<file path="config.mk">
export PLATFORM = asap7
export DESIGN_NAME = parallel_port_edge
export DESIGN_NICKNAME = d
export VERILOG_FILES = /design/src/rtl/parallel_port_edge.sv
export SDC_FILE = /design/constraint.sdc
export NUM_CORES = 1
export LEC_CHECK = 0
export ABC_AREA = 0
export ABC_CLOCK_PERIOD_IN_PS = 170
export BUFFER_PORTS_ARGS = -buffer_cell BUFx2_ASAP7_75t_R
export CAP_MARGIN = 0
export CORE_ASPECT_RATIO = 1.1
export CORE_MARGIN = 3
export CORE_UTILIZATION = 52
export CORNER = TC
export DETAILED_ROUTE_END_ITERATION = 16
export PLACE_DENSITY = 0.82
export SLEW_MARGIN = 20
export SYNTH_ARGS = -nofsm -noshare
export SYNTH_HDL_FRONTEND = slang
export SYNTH_SLANG_ARGS = --single-unit
</file>
<file path="constraint.sdc">
# times in ps, capacitances in fF
create_clock -name clk -period 170 [get_ports clk]
set_input_delay 8.5 -clock clk [delete_from_list [all_inputs] [get_ports clk]]
set_output_delay 8.5 -clock clk [all_outputs]
set_load 2 [all_outputs]
</file>
<file path="src/rtl/parallel_port_edge.sv">
// Memory-mapped parallel port with per-bit edge capture, masked level interrupt and an
// optional per-bit debounce filter enabled by defining PARALLEL_PORT_DEBOUNCE_EN.
module parallel_port_edge #(
   parameter int unsigned DW              = 32,
   parameter int unsigned EDGE_MODE       = 0,
   parameter int unsigned DEBOUNCE_CYCLES = 16
) (
   input  logic          clk,
   input  logic          reset,
   input  logic [1:0]    address,
   input  logic          chipselect,
   input  logic          read,
   input  logic          write,
   input  logic [31:0]   writedata,
   output logic [31:0]   readdata,
   output logic          irq,
   input  logic [DW-1:0] gpio_in,
   output logic [DW-1:0] gpio_out,
   output logic [DW-1:0] gpio_oe
);

   logic [DW-1:0] sync1_q, sync1_d;
   logic [DW-1:0] sync2_q, sync2_d;
   logic [DW-1:0] sync_in;
   logic [DW-1:0] filt_in;
   logic [DW-1:0] prev_q, prev_d;
   logic [DW-1:0] data_q, data_d;
   logic [DW-1:0] dir_q, dir_d;
   logic [DW-1:0] mask_q, mask_d;
   logic [DW-1:0] capture_q, capture_d;
   logic [31:0]   readdata_q, readdata_d;
   logic          irq_q, irq_d;
   logic [DW-1:0] edge_det;
   logic [DW-1:0] wr_val;
   logic [DW-1:0] rd_val;
   logic          wr_en;
   logic          rd_en;
   logic          unused_wd;

   assign wr_en     = chipselect & write;
   assign rd_en     = chipselect & read;
   assign wr_val    = writedata[DW-1:0];
   assign unused_wd = ^writedata;
   assign sync_in   = sync2_q;

`ifdef PARALLEL_PORT_DEBOUNCE_EN
   localparam logic [15:0] CntMax = 16'(DEBOUNCE_CYCLES - 1);

   logic [DW-1:0] deb_q, deb_d;
   logic [15:0]   cnt_q [DW];
   logic [15:0]   cnt_d [DW];

   // Counter runs only while the synchronized input disagrees with the debounced value.
   always_comb begin
      deb_d = deb_q;
      for (int i = 0; i < DW; i++) begin
         cnt_d[i] = '0;
         if (sync_in[i] != deb_q[i]) begin
            if (cnt_q[i] == CntMax) begin
               deb_d[i] = sync_in[i];
            end else begin
               cnt_d[i] = cnt_q[i] + 16'd1;
            end
         end
      end
   end

   always_ff @(posedge clk) begin
      if (reset) begin
         deb_q <= '0;
         for (int i = 0; i < DW; i++) begin
            cnt_q[i] <= '0;
         end
      end else begin
         deb_q <= deb_d;
         for (int i = 0; i < DW; i++) begin
            cnt_q[i] <= cnt_d[i];
         end
      end
   end

   assign filt_in = deb_q;
`else
   logic unused_cfg;
   assign unused_cfg = (DEBOUNCE_CYCLES == 0);
   assign filt_in    = sync_in;
`endif

   always_comb begin
      if (EDGE_MODE == 0) begin
         edge_det = filt_in & ~prev_q;
      end else if (EDGE_MODE == 1) begin
         edge_det = ~filt_in & prev_q;
      end else begin
         edge_det = filt_in ^ prev_q;
      end
   end

   always_comb begin
      rd_val = '0;
      case (address)
         2'd0:    rd_val = (dir_q & data_q) | (~dir_q & filt_in);
         2'd1:    rd_val = dir_q;
         2'd2:    rd_val = mask_q;
         default: rd_val = capture_q;
      endcase
   end

   always_comb begin
      sync1_d    = gpio_in;
      sync2_d    = sync1_q;
      prev_d     = filt_in;
      data_d     = data_q;
      dir_d      = dir_q;
      mask_d     = mask_q;
      capture_d  = capture_q;
      readdata_d = readdata_q;
      irq_d      = |(capture_q & mask_q);
      if (wr_en) begin
         case (address)
            2'd0:    data_d    = wr_val;
            2'd1:    dir_d     = wr_val;
            2'd2:    mask_d    = wr_val;
            default: capture_d = capture_q & ~wr_val;
         endcase
      end
      // Set wins over a simultaneous write-one-to-clear.
      capture_d = capture_d | edge_det;
      if (rd_en) begin
         readdata_d         = '0;
         readdata_d[DW-1:0] = rd_val;
      end
   end

   always_ff @(posedge clk) begin
      if (reset) begin
         sync1_q    <= '0;
         sync2_q    <= '0;
         prev_q     <= '0;
         data_q     <= '0;
         dir_q      <= '0;
         mask_q     <= '0;
         capture_q  <= '0;
         readdata_q <= '0;
         irq_q      <= 1'b0;
      end else begin
         sync1_q    <= sync1_d;
         sync2_q    <= sync2_d;
         prev_q     <= prev_d;
         data_q     <= data_d;
         dir_q      <= dir_d;
         mask_q     <= mask_d;
         capture_q  <= capture_d;
         readdata_q <= readdata_d;
         irq_q      <= irq_d;
      end
   end

   assign readdata = readdata_q;
   assign irq      = irq_q;
   assign gpio_out = data_q;
   assign gpio_oe  = dir_q;

endmodule

</file>
==> qor.txt, run 1 <==
Die W = 22.4 µm
DRC = 0
Final min period = 213 ps
Starting Density = 0.529
Pleak = 0.213 µW
Crit path required time = 162 ps
Vias in the first global route = 12,300
Setup WS post-layout = -42.7 ps
Count of state elements after synthesis = 257
Failing checks = setup timing
Placement Cell Area = 171 µm²
Final Max Slew Viols = 0
Port Buf Inserts = 167
GPL Wtd Cong = 0.544
Number of max-cap violations = 0
Site row count = 66
Mapped Nets = 1,178
Cell area after layout = 214 µm²
Grt ovf = 0
Tot Pwr = 3860 µW
Wire length per cell = 2.33 µm
Post-synth cell types = 20
Vias per cell = 6.82
VDD IR max = 0.0111 V
Clock latency on the worst-skew pair = 102 ps
Synthesis Warnings = 1
Slew Limit Headroom = 0.623
CTS Sinks = 257
FMAX = 4700 MHz
Chip Height = 24.1 µm
Period utilization = 1.25
Synthesized area = 155 µm²
Final setup vio count = 120
Reg2Reg Setup Slack = -28 ps
Critical path class = flip-flop to primary output
Worst min path class = input port to flip-flop
Area of the core = 293 µm²
Iter 0 DRT Violations = 285
Clock Skews = 9.87 ps
Area of the multi-input gates = 66.4 µm²
Clock slew at reported path FFs = 16 ps
Fin nets = 1,829
Die ar. = 541 µm²
Num CTS Buffers = 28
CTS tree = built
Clock Tree Buf Depth = 3
Critical Path Source Type = flip-flop
Total Wirelength = 4430 µm
Crit path DAT = 204 ps
Largest net degree at the start of global routing = 77
Drt pass-1 iters = 4
FF+latch area = 74.9 µm²
H-tree Lvls = 1
M4 routed WL = 576 µm
Placed cell count = 1,395
Sequential share of the synthesized area = 0.485
Wire length on M3 = 2270 µm
PD cells = 18,000 nW/µm²
Area growth, synth to finish = 38.5%
GRT Total Usage = 0.0929
RSZ-0062 raised after global routing = true
Post-DRT Antenna Nets = 0
Vias after detailed routing = 13,000
Worst setup EP type = primary output
Status = complete, but fails checks
Clk root buf = BUFx4
Max FO, Critical Path = 3
Actual slew at the worst max-slew pin = 121 ps
Final Util = 0.732
Final non-filler cell total = 1,905
Post-synthesis cell count = 1,107
Num ports = 168
Fillcell total = 1,174
Syn_area_per_cell = 0.140 µm²
Hold Violations, Final = 0
M2 wire length = 1380 µm
Ant diodes = 0
Global-route wire length before repair = 6540 µm
WHS = 5.05 ps
Layout cell share with drive strength beyond 1 = 0.569
Post-DP HPWL = 2650 µm
worst max-delay path, cell delays in order, from the launching register on:
cell and delay, ps:
DFFHQNx1 61, INVx1 19, BUFx3 23
power by group:
group / switching, µW / internal [µW]
sequential: 55.2 / 1880
clock: 604 / 647
combinational: 294 / 375
final cells by class:
| cell class | count | share of cell area |
|---|---|---|
| Clock buffer | 45 | 0.0285 |
| Inverter | 132 | 0.0274 |
| Multi-Input combinational cell | 635 | 0.310 |
| Sequential cell | 257 | 0.350 |
| Tap cell | 132 | 0.0180 |
| Timing Repair Buffer | 704 | 0.266 |
flip-flops by register name, indices dropped and copies added, names as in the netlist:
signal     count
gpio_out      32
sync1_q       32
prev_q        32
filt_in       32
capture_q     32
irq            1
gpio_oe       32
mask_q        32
readdata      32
stage by stage:
step,TNS (ps),setup slack [ps]
floorplan,-23.8,-8.21
global placement,-2880,-26.5
detailed placement,-3102,-27.9
CTS,-3149,-43.8
global route,-4058,-50.5
finish,-3064,-42.7
path summary, 6_finish.rpt:
| kind | cells after the start | from | endpoint |
|---|---|---|---|
| max | 2 | gpio_oe[1] | gpio_oe[1] |
| min | 5 | reset | gpio_oe[26] |
| max reg2reg | 4 | capture_q[6] | irq |
| min reg2reg | 1 | sync1_q[11] | filt_in[11] |
synthesized netlist by cell type:
cell type,n,area (µm²)
BUFx6f,18,2.62
OR5x1,2,0.233
AND2x2,64,5.60
NOR2x1,66,5.77
OA21x2,33,3.37
OR4x1,2,0.204
BUFx3,13,1.14
OA211x2,128,14.9
BUFx2,52,3.79
NAND2x2,1,0.146
DFFHQNx1,257,74.9
AO21x1,128,11.2
AND4x2,1,0.117
OAI22x1,16,2.33
INVx1,131,5.73
NAND2x1,97,8.49
INVx2,1,0.0583
AOI221x1,32,6.53
NOR2x2,30,4.37
OR3x1,35,3.06
what timing repair did:
| action | 4_1_cts | 5_1_grt |
|---|---|---|
| endpoints found under the setup margin | 118 | 122 |
| hold buffers | 309 | 22 |
| setup buffers | 96 | 47 |
| resized for setup | 97 | 1 |
| endpoints found under the hold margin | 257 | 11 |
| pin swaps | 35 | 29 |
cells by family after synthesis:
group / synth area share
flip-flops: 0.485
AO/OA/AOI/OAI: 0.248
buffers and inverters: 0.0863
AND/OR/NAND/NOR: 0.181
layout by cell type (no fill, tap or decap), drive strengths merged:
cell type and count:
AND2 64, AND4 1, AO21 128, AOI221 32, BUF 749, DFFHQN 257
INV 132, NAND2 98, NOR2 96, OA21 33, OA211 128, OAI22 16
OR3 35, OR4 2, OR5 2
layer usage:
| layer | GRT usage | vias up | part of all wire |
|---|---|---|---|
| M4 | 0.0345 | 170 | 0.13 |
| M5 | 0.0281 | 2 | 0.046 |
| M3 | 0.202 | 919 | 0.51 |
| M1 | - | 5013 | - |
| M2 | 0.184 | 6880 | 0.31 |
| M7 | 0 | - | 0 |
| M6 | 0 | 0 | 0.00068 |
(Power assumes the default switching activity.)
==> run 2: changes to the inputs <==
ABC_AREA = 1   (was 0)
==> qor.txt, run 2 <==
Status = complete, but fails checks
Failing checks = setup timing
Die ar. = 534 µm² (-1.2%)
Post-DRT Antenna Nets = 0 (unchanged)
Sw Share = 0.244 (-0.00323)
Total Wirelength = 4680 µm (+5.6%)
Top-count cell post-synth = DFFHQNx1
Worst setup EP type = primary output
Yosys top cell by area = DFFHQNx1
Largest net degree at the start of global routing = 52 (-32%)
Main synth FF type = DFFHQNx1
Synthesized area = 152 µm² (-1.6%)
Wire length per cell = 2.50 µm (+7.4%)
Final Max Slew Viols = 0 (unchanged)
Async set-reset flop share out of synthesis = 0 (unchanged)
VDD IR max = 0.0129 V (+16%)
Period utilization = 1.25 (about the same)
Clock Skews = 9.10 ps (-0.772 ps)
Pleak = 0.228 µW (+6.8%)
Actual slew at the worst max-slew pin = 166 ps (+45.6 ps)
Sequential share of the synthesized area = 0.493 (+0.00808)
Global-route wire length before repair = 6550 µm (+0.15%)
Setup WS post-layout = -42.6 ps (+0.114 ps)
Vias in the first global route = 12,000 (-1.9%)
Vias per cell = 6.95 (+2.0%)
Port Buf Inserts = 167 (unchanged)
Worst min path class = input port to flip-flop
Clk root buf = BUFx4
Number of max-cap violations = 0 (unchanged)
Setup tns final = -3312 ps (-248 ps)
Clock Tree Buf Depth = 3 (unchanged)
Post-synth cell types = 19 (-5.0%)
Cell area after layout = 217 µm² (+1.3%)
Die W = 22.3 µm (-0.61%)
Post-synthesis cell count = 1,078 (-2.6%)
Area of the multi-input gates = 65.7 µm² (-0.94%)
GRT Total Usage = 0.0954 (+0.00247)
Num CTS Buffers = 30 (+7.1%)
Site row count = 65 (-1.5%)
Synth area leaders = DFFHQNx1, OA21x2, NOR2x1
Area growth, synth to finish = 42.6%
Synthesis Warnings = 1 (unchanged)
Post-DP HPWL = 2640 µm (-0.35%)
Int Power = 3060 µW (+5.3%)
Vias after detailed routing = 13,000 (+0.26%)
Fin nets = 1,793 (-2.0%)
Clock power share = 0.361 (+0.037)
H-tree Lvls = 1 (unchanged)
Post-synth top area share = 0.493 (+0.00808)
Syn_area_per_cell = 0.141 µm² (+1.0%)
DRC = 0 (unchanged)
Clock latency on the worst-skew pair = 103 ps (about the same)
Clock slew at reported path FFs = 16 ps (about the same)
Most frequent cells in the layout = BUFx2, DFFHQNx1, OA21x2
Post-synth top cells = DFFHQNx1, OA21x2, INVx1, NOR2x1
CTS tree = built
Switching power total = 986 µW (+3.5%)
Grt ovf = 0 (unchanged)
Critical Path Source Type = flip-flop
Crit path required time = 162 ps (about the same)
Count of state elements after synthesis = 257 (unchanged)
Drt pass-1 iters = 4 (unchanged)
Placement Cell Area = 171 µm² (+0.26%)
Mapped Nets = 1,149 (-2.5%)
Fillcell total = 1,038 (-12%)
Dpl ws = -16.6 ps (+11.4 ps)
Area of the core = 285 µm² (-2.5%)
Critical path class = flip-flop to primary output
PD cells = 18,700 nW/µm² (+3.5%)
Starting Density = 0.533 (+0.00459)
Comb pwr share = 0.161 (-0.012)
WHS = 3.79 ps (-1.26 ps)
FF+latch area = 74.9 µm² (unchanged)
Layout cell share with drive strength beyond 1 = 0.611 (+0.0419)
Slew Limit Headroom = 0.480 (-0.142)
Chip Height = 23.9 µm (-0.62%)
RSZ-0062 raised after global routing = true
Hold Violations, Final = 0 (unchanged)
Final min period = 213 ps (-0.114 ps)
FMAX = 4700 MHz (about the same)
Max FO, Critical Path = 2 (-1)
Most common cell after layout, fill and taps aside = BUFx2
GPL Wtd Cong = 0.544 (about the same)
Ant diodes = 0 (unchanged)
CTS Sinks = 257 (unchanged)
Num ports = 168 (unchanged)
Crit path DAT = 204 ps (about the same)
Final Util = 0.760 (+0.0284)
Iter 0 DRT Violations = 124 (-56%)
Final setup vio count = 120 (unchanged)
Sequential Power Share = 0.478 (-0.025)
==> run 2: metal layers <==
metal  track usage  wire [µm]
M2           0.178       1400
M3           0.216       2470
M4          0.0318        557
M5          0.0324        254
M6               0          0
M7               0          0
==> run 2: what timing repair did <==
action                                  4_1_cts  5_1_grt
gates resized for setup                     161       38
hold endpoints to repair                    257       21
hold buffers                                300       38
pin swaps                                     0        9
endpoints found under the setup margin       97      109
setup buffers                                57       46
==> run 2: cell type report <==
class,instances,area share
clock buffers,52,0.0349
inverters,137,0.0307
multi-input cells,617,0.303
flip-flops and latches,257,0.346
clock inverters,1,0.000336
well taps,130,0.0175
repair buffers,679,0.268
==> run 2: cell families after synthesis <==
kind of cell,after synthesis,synth area share
DFF,257,0.493
and+or+nand+nor,189,0.112
buffers and inverters,204,0.0752
AOI/OAI and AO/OA,428,0.320
==> run 2: through the flow <==
stage / std cells / power [µW]
after global placement: 1384 / 2430
final: 1873 / 4050
after CTS: 1794 / 3980
after detailed placement: 1384 / 2440
after floorplan: 1078 / 2290
after global routing: 1873 / 4120
==> run 2: path summary, 6_finish.rpt <==
check / startpoint / to / slack [ps] / cells after the start
worst max-delay path: gpio_out[27] / gpio_out[27] / -43 / 2
worst min-delay path: writedata[0] / capture_q[0] / 4 / 7
worst max register to register: gpio_oe[11] / readdata[11] / -11 / 6
worst min register to register: sync1_q[22] / filt_in[22] / 46 / 1
==> run 2: critical path, cell delays in order (launching register included) <==
cell and delay [ps]:
DFFHQNx1 58, INVx1 19, BUFx3 23
==> run 2: power groups by stage <==
stage | Sequential, µW | Clock, µW | Combinational (µW)
final | 1930 | 1460 | 653
after global routing | 1930 | 1510 | 676
after CTS | 1930 | 1450 | 601
after detailed placement | 1990 | 0 | 449
after global placement | 1990 | 0 | 444
after floorplan | 1990 | 0 | 297
==> run 3: changes to the inputs <==
CORE_ASPECT_RATIO = unset   (was 1.1)
==> qor.txt, run 3 (synthesis gave the netlist of run 2 again) <==
Ant diodes = 0 (unchanged)
Global-route wire length before repair = 6760 µm (+3.2%)
Dpl ws = -13.9 ps (+2.68 ps)
CTS Sinks = 257 (unchanged)
Final Util = 0.769 (+0.00850)
Most frequent cells in the layout = BUFx2, DFFHQNx1, BUFx3
Port Buf Inserts = 167 (unchanged)
GRT Max-Usage Layer = M3
Crit path DAT = 204 ps (about the same)
Num ports = 168 (unchanged)
FMAX = 4700 MHz (about the same)
Die ar. = 534 µm² (about the same)
Fin nets = 1,819 (+1.5%)
M3 GRT Util = 0.219 (+0.00299)
Worst setup EP type = primary output
Period utilization = 1.25 (about the same)
M2 usage in global routing = 0.187 (+0.00890)
Slew Limit Headroom = 0.639 (+0.159)
Status = complete, but fails checks
Final min period = 213 ps (+0.187 ps)
Layout cell share with drive strength beyond 1 = 0.617 (+0.00572)
Area growth, synth to finish = 44.4%
CTS tree = built
Crit path required time = 162 ps (about the same)
Num CTS Buffers = 30 (unchanged)
Post-DRT Antenna Nets = 0 (unchanged)
H-tree Lvls = 1 (unchanged)
Hold Violations, Final = 0 (unchanged)
Site row count = 62 (-4.6%)
Vias per cell = 7.07 (+1.8%)
Clock slew at reported path FFs = 17 ps (about the same)
Clock Skews = 7.10 ps (-2.00 ps)
Most common cell after layout, fill and taps aside = BUFx2
DRC = 0 (unchanged)
Critical Path Source Type = flip-flop
GRT Total Usage = 0.0989 (+0.00350)
Area of the core = 286 µm² (+0.14%)
Pleak = 0.234 µW (+2.6%)
Final Max Slew Viols = 0 (unchanged)
Actual slew at the worst max-slew pin = 116 ps (-50.8 ps)
Largest net degree at the start of global routing = 98 (+88%)
Starting Density = 0.532 (-0.000734)
Grt ovf = 0 (unchanged)
Clock latency on the worst-skew pair = 103 ps (about the same)
Max FO, Critical Path = 2 (unchanged)
Worst min path class = input port to flip-flop
Vias in the first global route = 12,300 (+2.4%)
Final setup vio count = 124 (+3.3%)
Wire length per cell = 2.62 µm (+5.1%)
Total Wirelength = 4970 µm (+6.2%)
Drt pass-1 iters = 4 (unchanged)
Number of max-cap violations = 0 (unchanged)
Die W = 23.1 µm (+3.6%)
VDD IR max = 0.00835 V (-35%)
Clock Tree Buf Depth = 3 (unchanged)
Critical path class = flip-flop to primary output
PD cells = 18,400 nW/µm² (-1.3%)
Setup WS post-layout = -42.8 ps (-0.187 ps)
Placement Cell Area = 173 µm² (+0.82%)
M4 usage = 0.0359 (+0.00409)
Chip Height = 23.1 µm (-3.5%)
Clk root buf = BUFx4
Post-DP HPWL = 2650 µm (+0.24%)
GPL Wtd Cong = 0.555 (+2.0%)
Iter 0 DRT Violations = 191 (+54%)
Failing checks = setup timing
Cell area after layout = 220 µm² (+1.3%)
RSZ-0062 raised after global routing = true
Vias after detailed routing = 13,400 (+2.8%)
run 3: cell types whose count changed in the layout (fill, tap and decap cells not counted):
cell / before / now
BUFx6f: 72 / 86
BUFx3: 209 / 216
BUFx4f: 8 / 6
BUFx24: 0 / 1
BUFx10: 6 / 3
BUFx2: 405 / 413
INVx3: 5 / 6
run 3: what timing repair did:
| item | 4_1_cts | 5_1_grt |
|---|---|---|
| pin swaps | 0 | 15 |
| resized for setup | 162 | 46 |
| setup buffers | 57 | 55 |
| endpoints found under the setup margin | 97 | 109 |
| endpoints found under the hold margin | 257 | 26 |
| cloned | 0 | 0 |
| hold buffers | 302 | 41 |
run 3: power by group:
part           leakage (µW)  internal, µW  switching, µW
Combinational         0.167           371            302
Sequential           0.0573          1880           50.3
Clock               0.00969           789            649
Total                 0.234          3040           1000
run 3: final timing paths:
path,start,end,slack (ps),depth (start not counted)
min,writedata[10],capture_q[10],4,7
max,gpio_out[28],gpio_out[28],-43,2
max reg2reg,gpio_oe[29],readdata[29],-16,6
min reg2reg,sync1_q[7],filt_in[7],46,1
run 3: critical path, cell delays in order (launching register included):
cell and delay [ps]:
DFFHQNx1 59, INVx1 20, BUFx3 23
run 3: cell type report:
class	count	area, µm²
fillers	984	66.1
clock buffers	51	7.32
multi-input cells	617	65.7
clock inverters	2	0.146
repair buffers	705	61.2
well taps	124	3.62
flip-flops and latches	257	74.9
inverters	137	6.66
run 3: through the flow:
| step | hold WS [ps] | power (µW) | setup TNS, ps | cells |
|---|---|---|---|---|
| 2_1_floorplan | 15.5 | 2290 | 0 | 1078 |
| 4_1_cts | -25.9 | 3960 | -3221 | 1802 |
| 6_report | 3.88 | 4050 | -3541 | 1893 |
| 3_3_place_gp | 32.3 | 2440 | -1086 | 1390 |
| 3_5_place_dp | 32.5 | 2440 | -1473 | 1390 |
| 5_1_grt | 0.313 | 4120 | -4525 | 1893 |
run 3: metal layers:
metal  wire length (µm)  share of wire
M4                  632           0.13
M3                 2600           0.52
M2                 1470           0.30
M5                  266          0.054
M7                    0              0
M6                    0              0
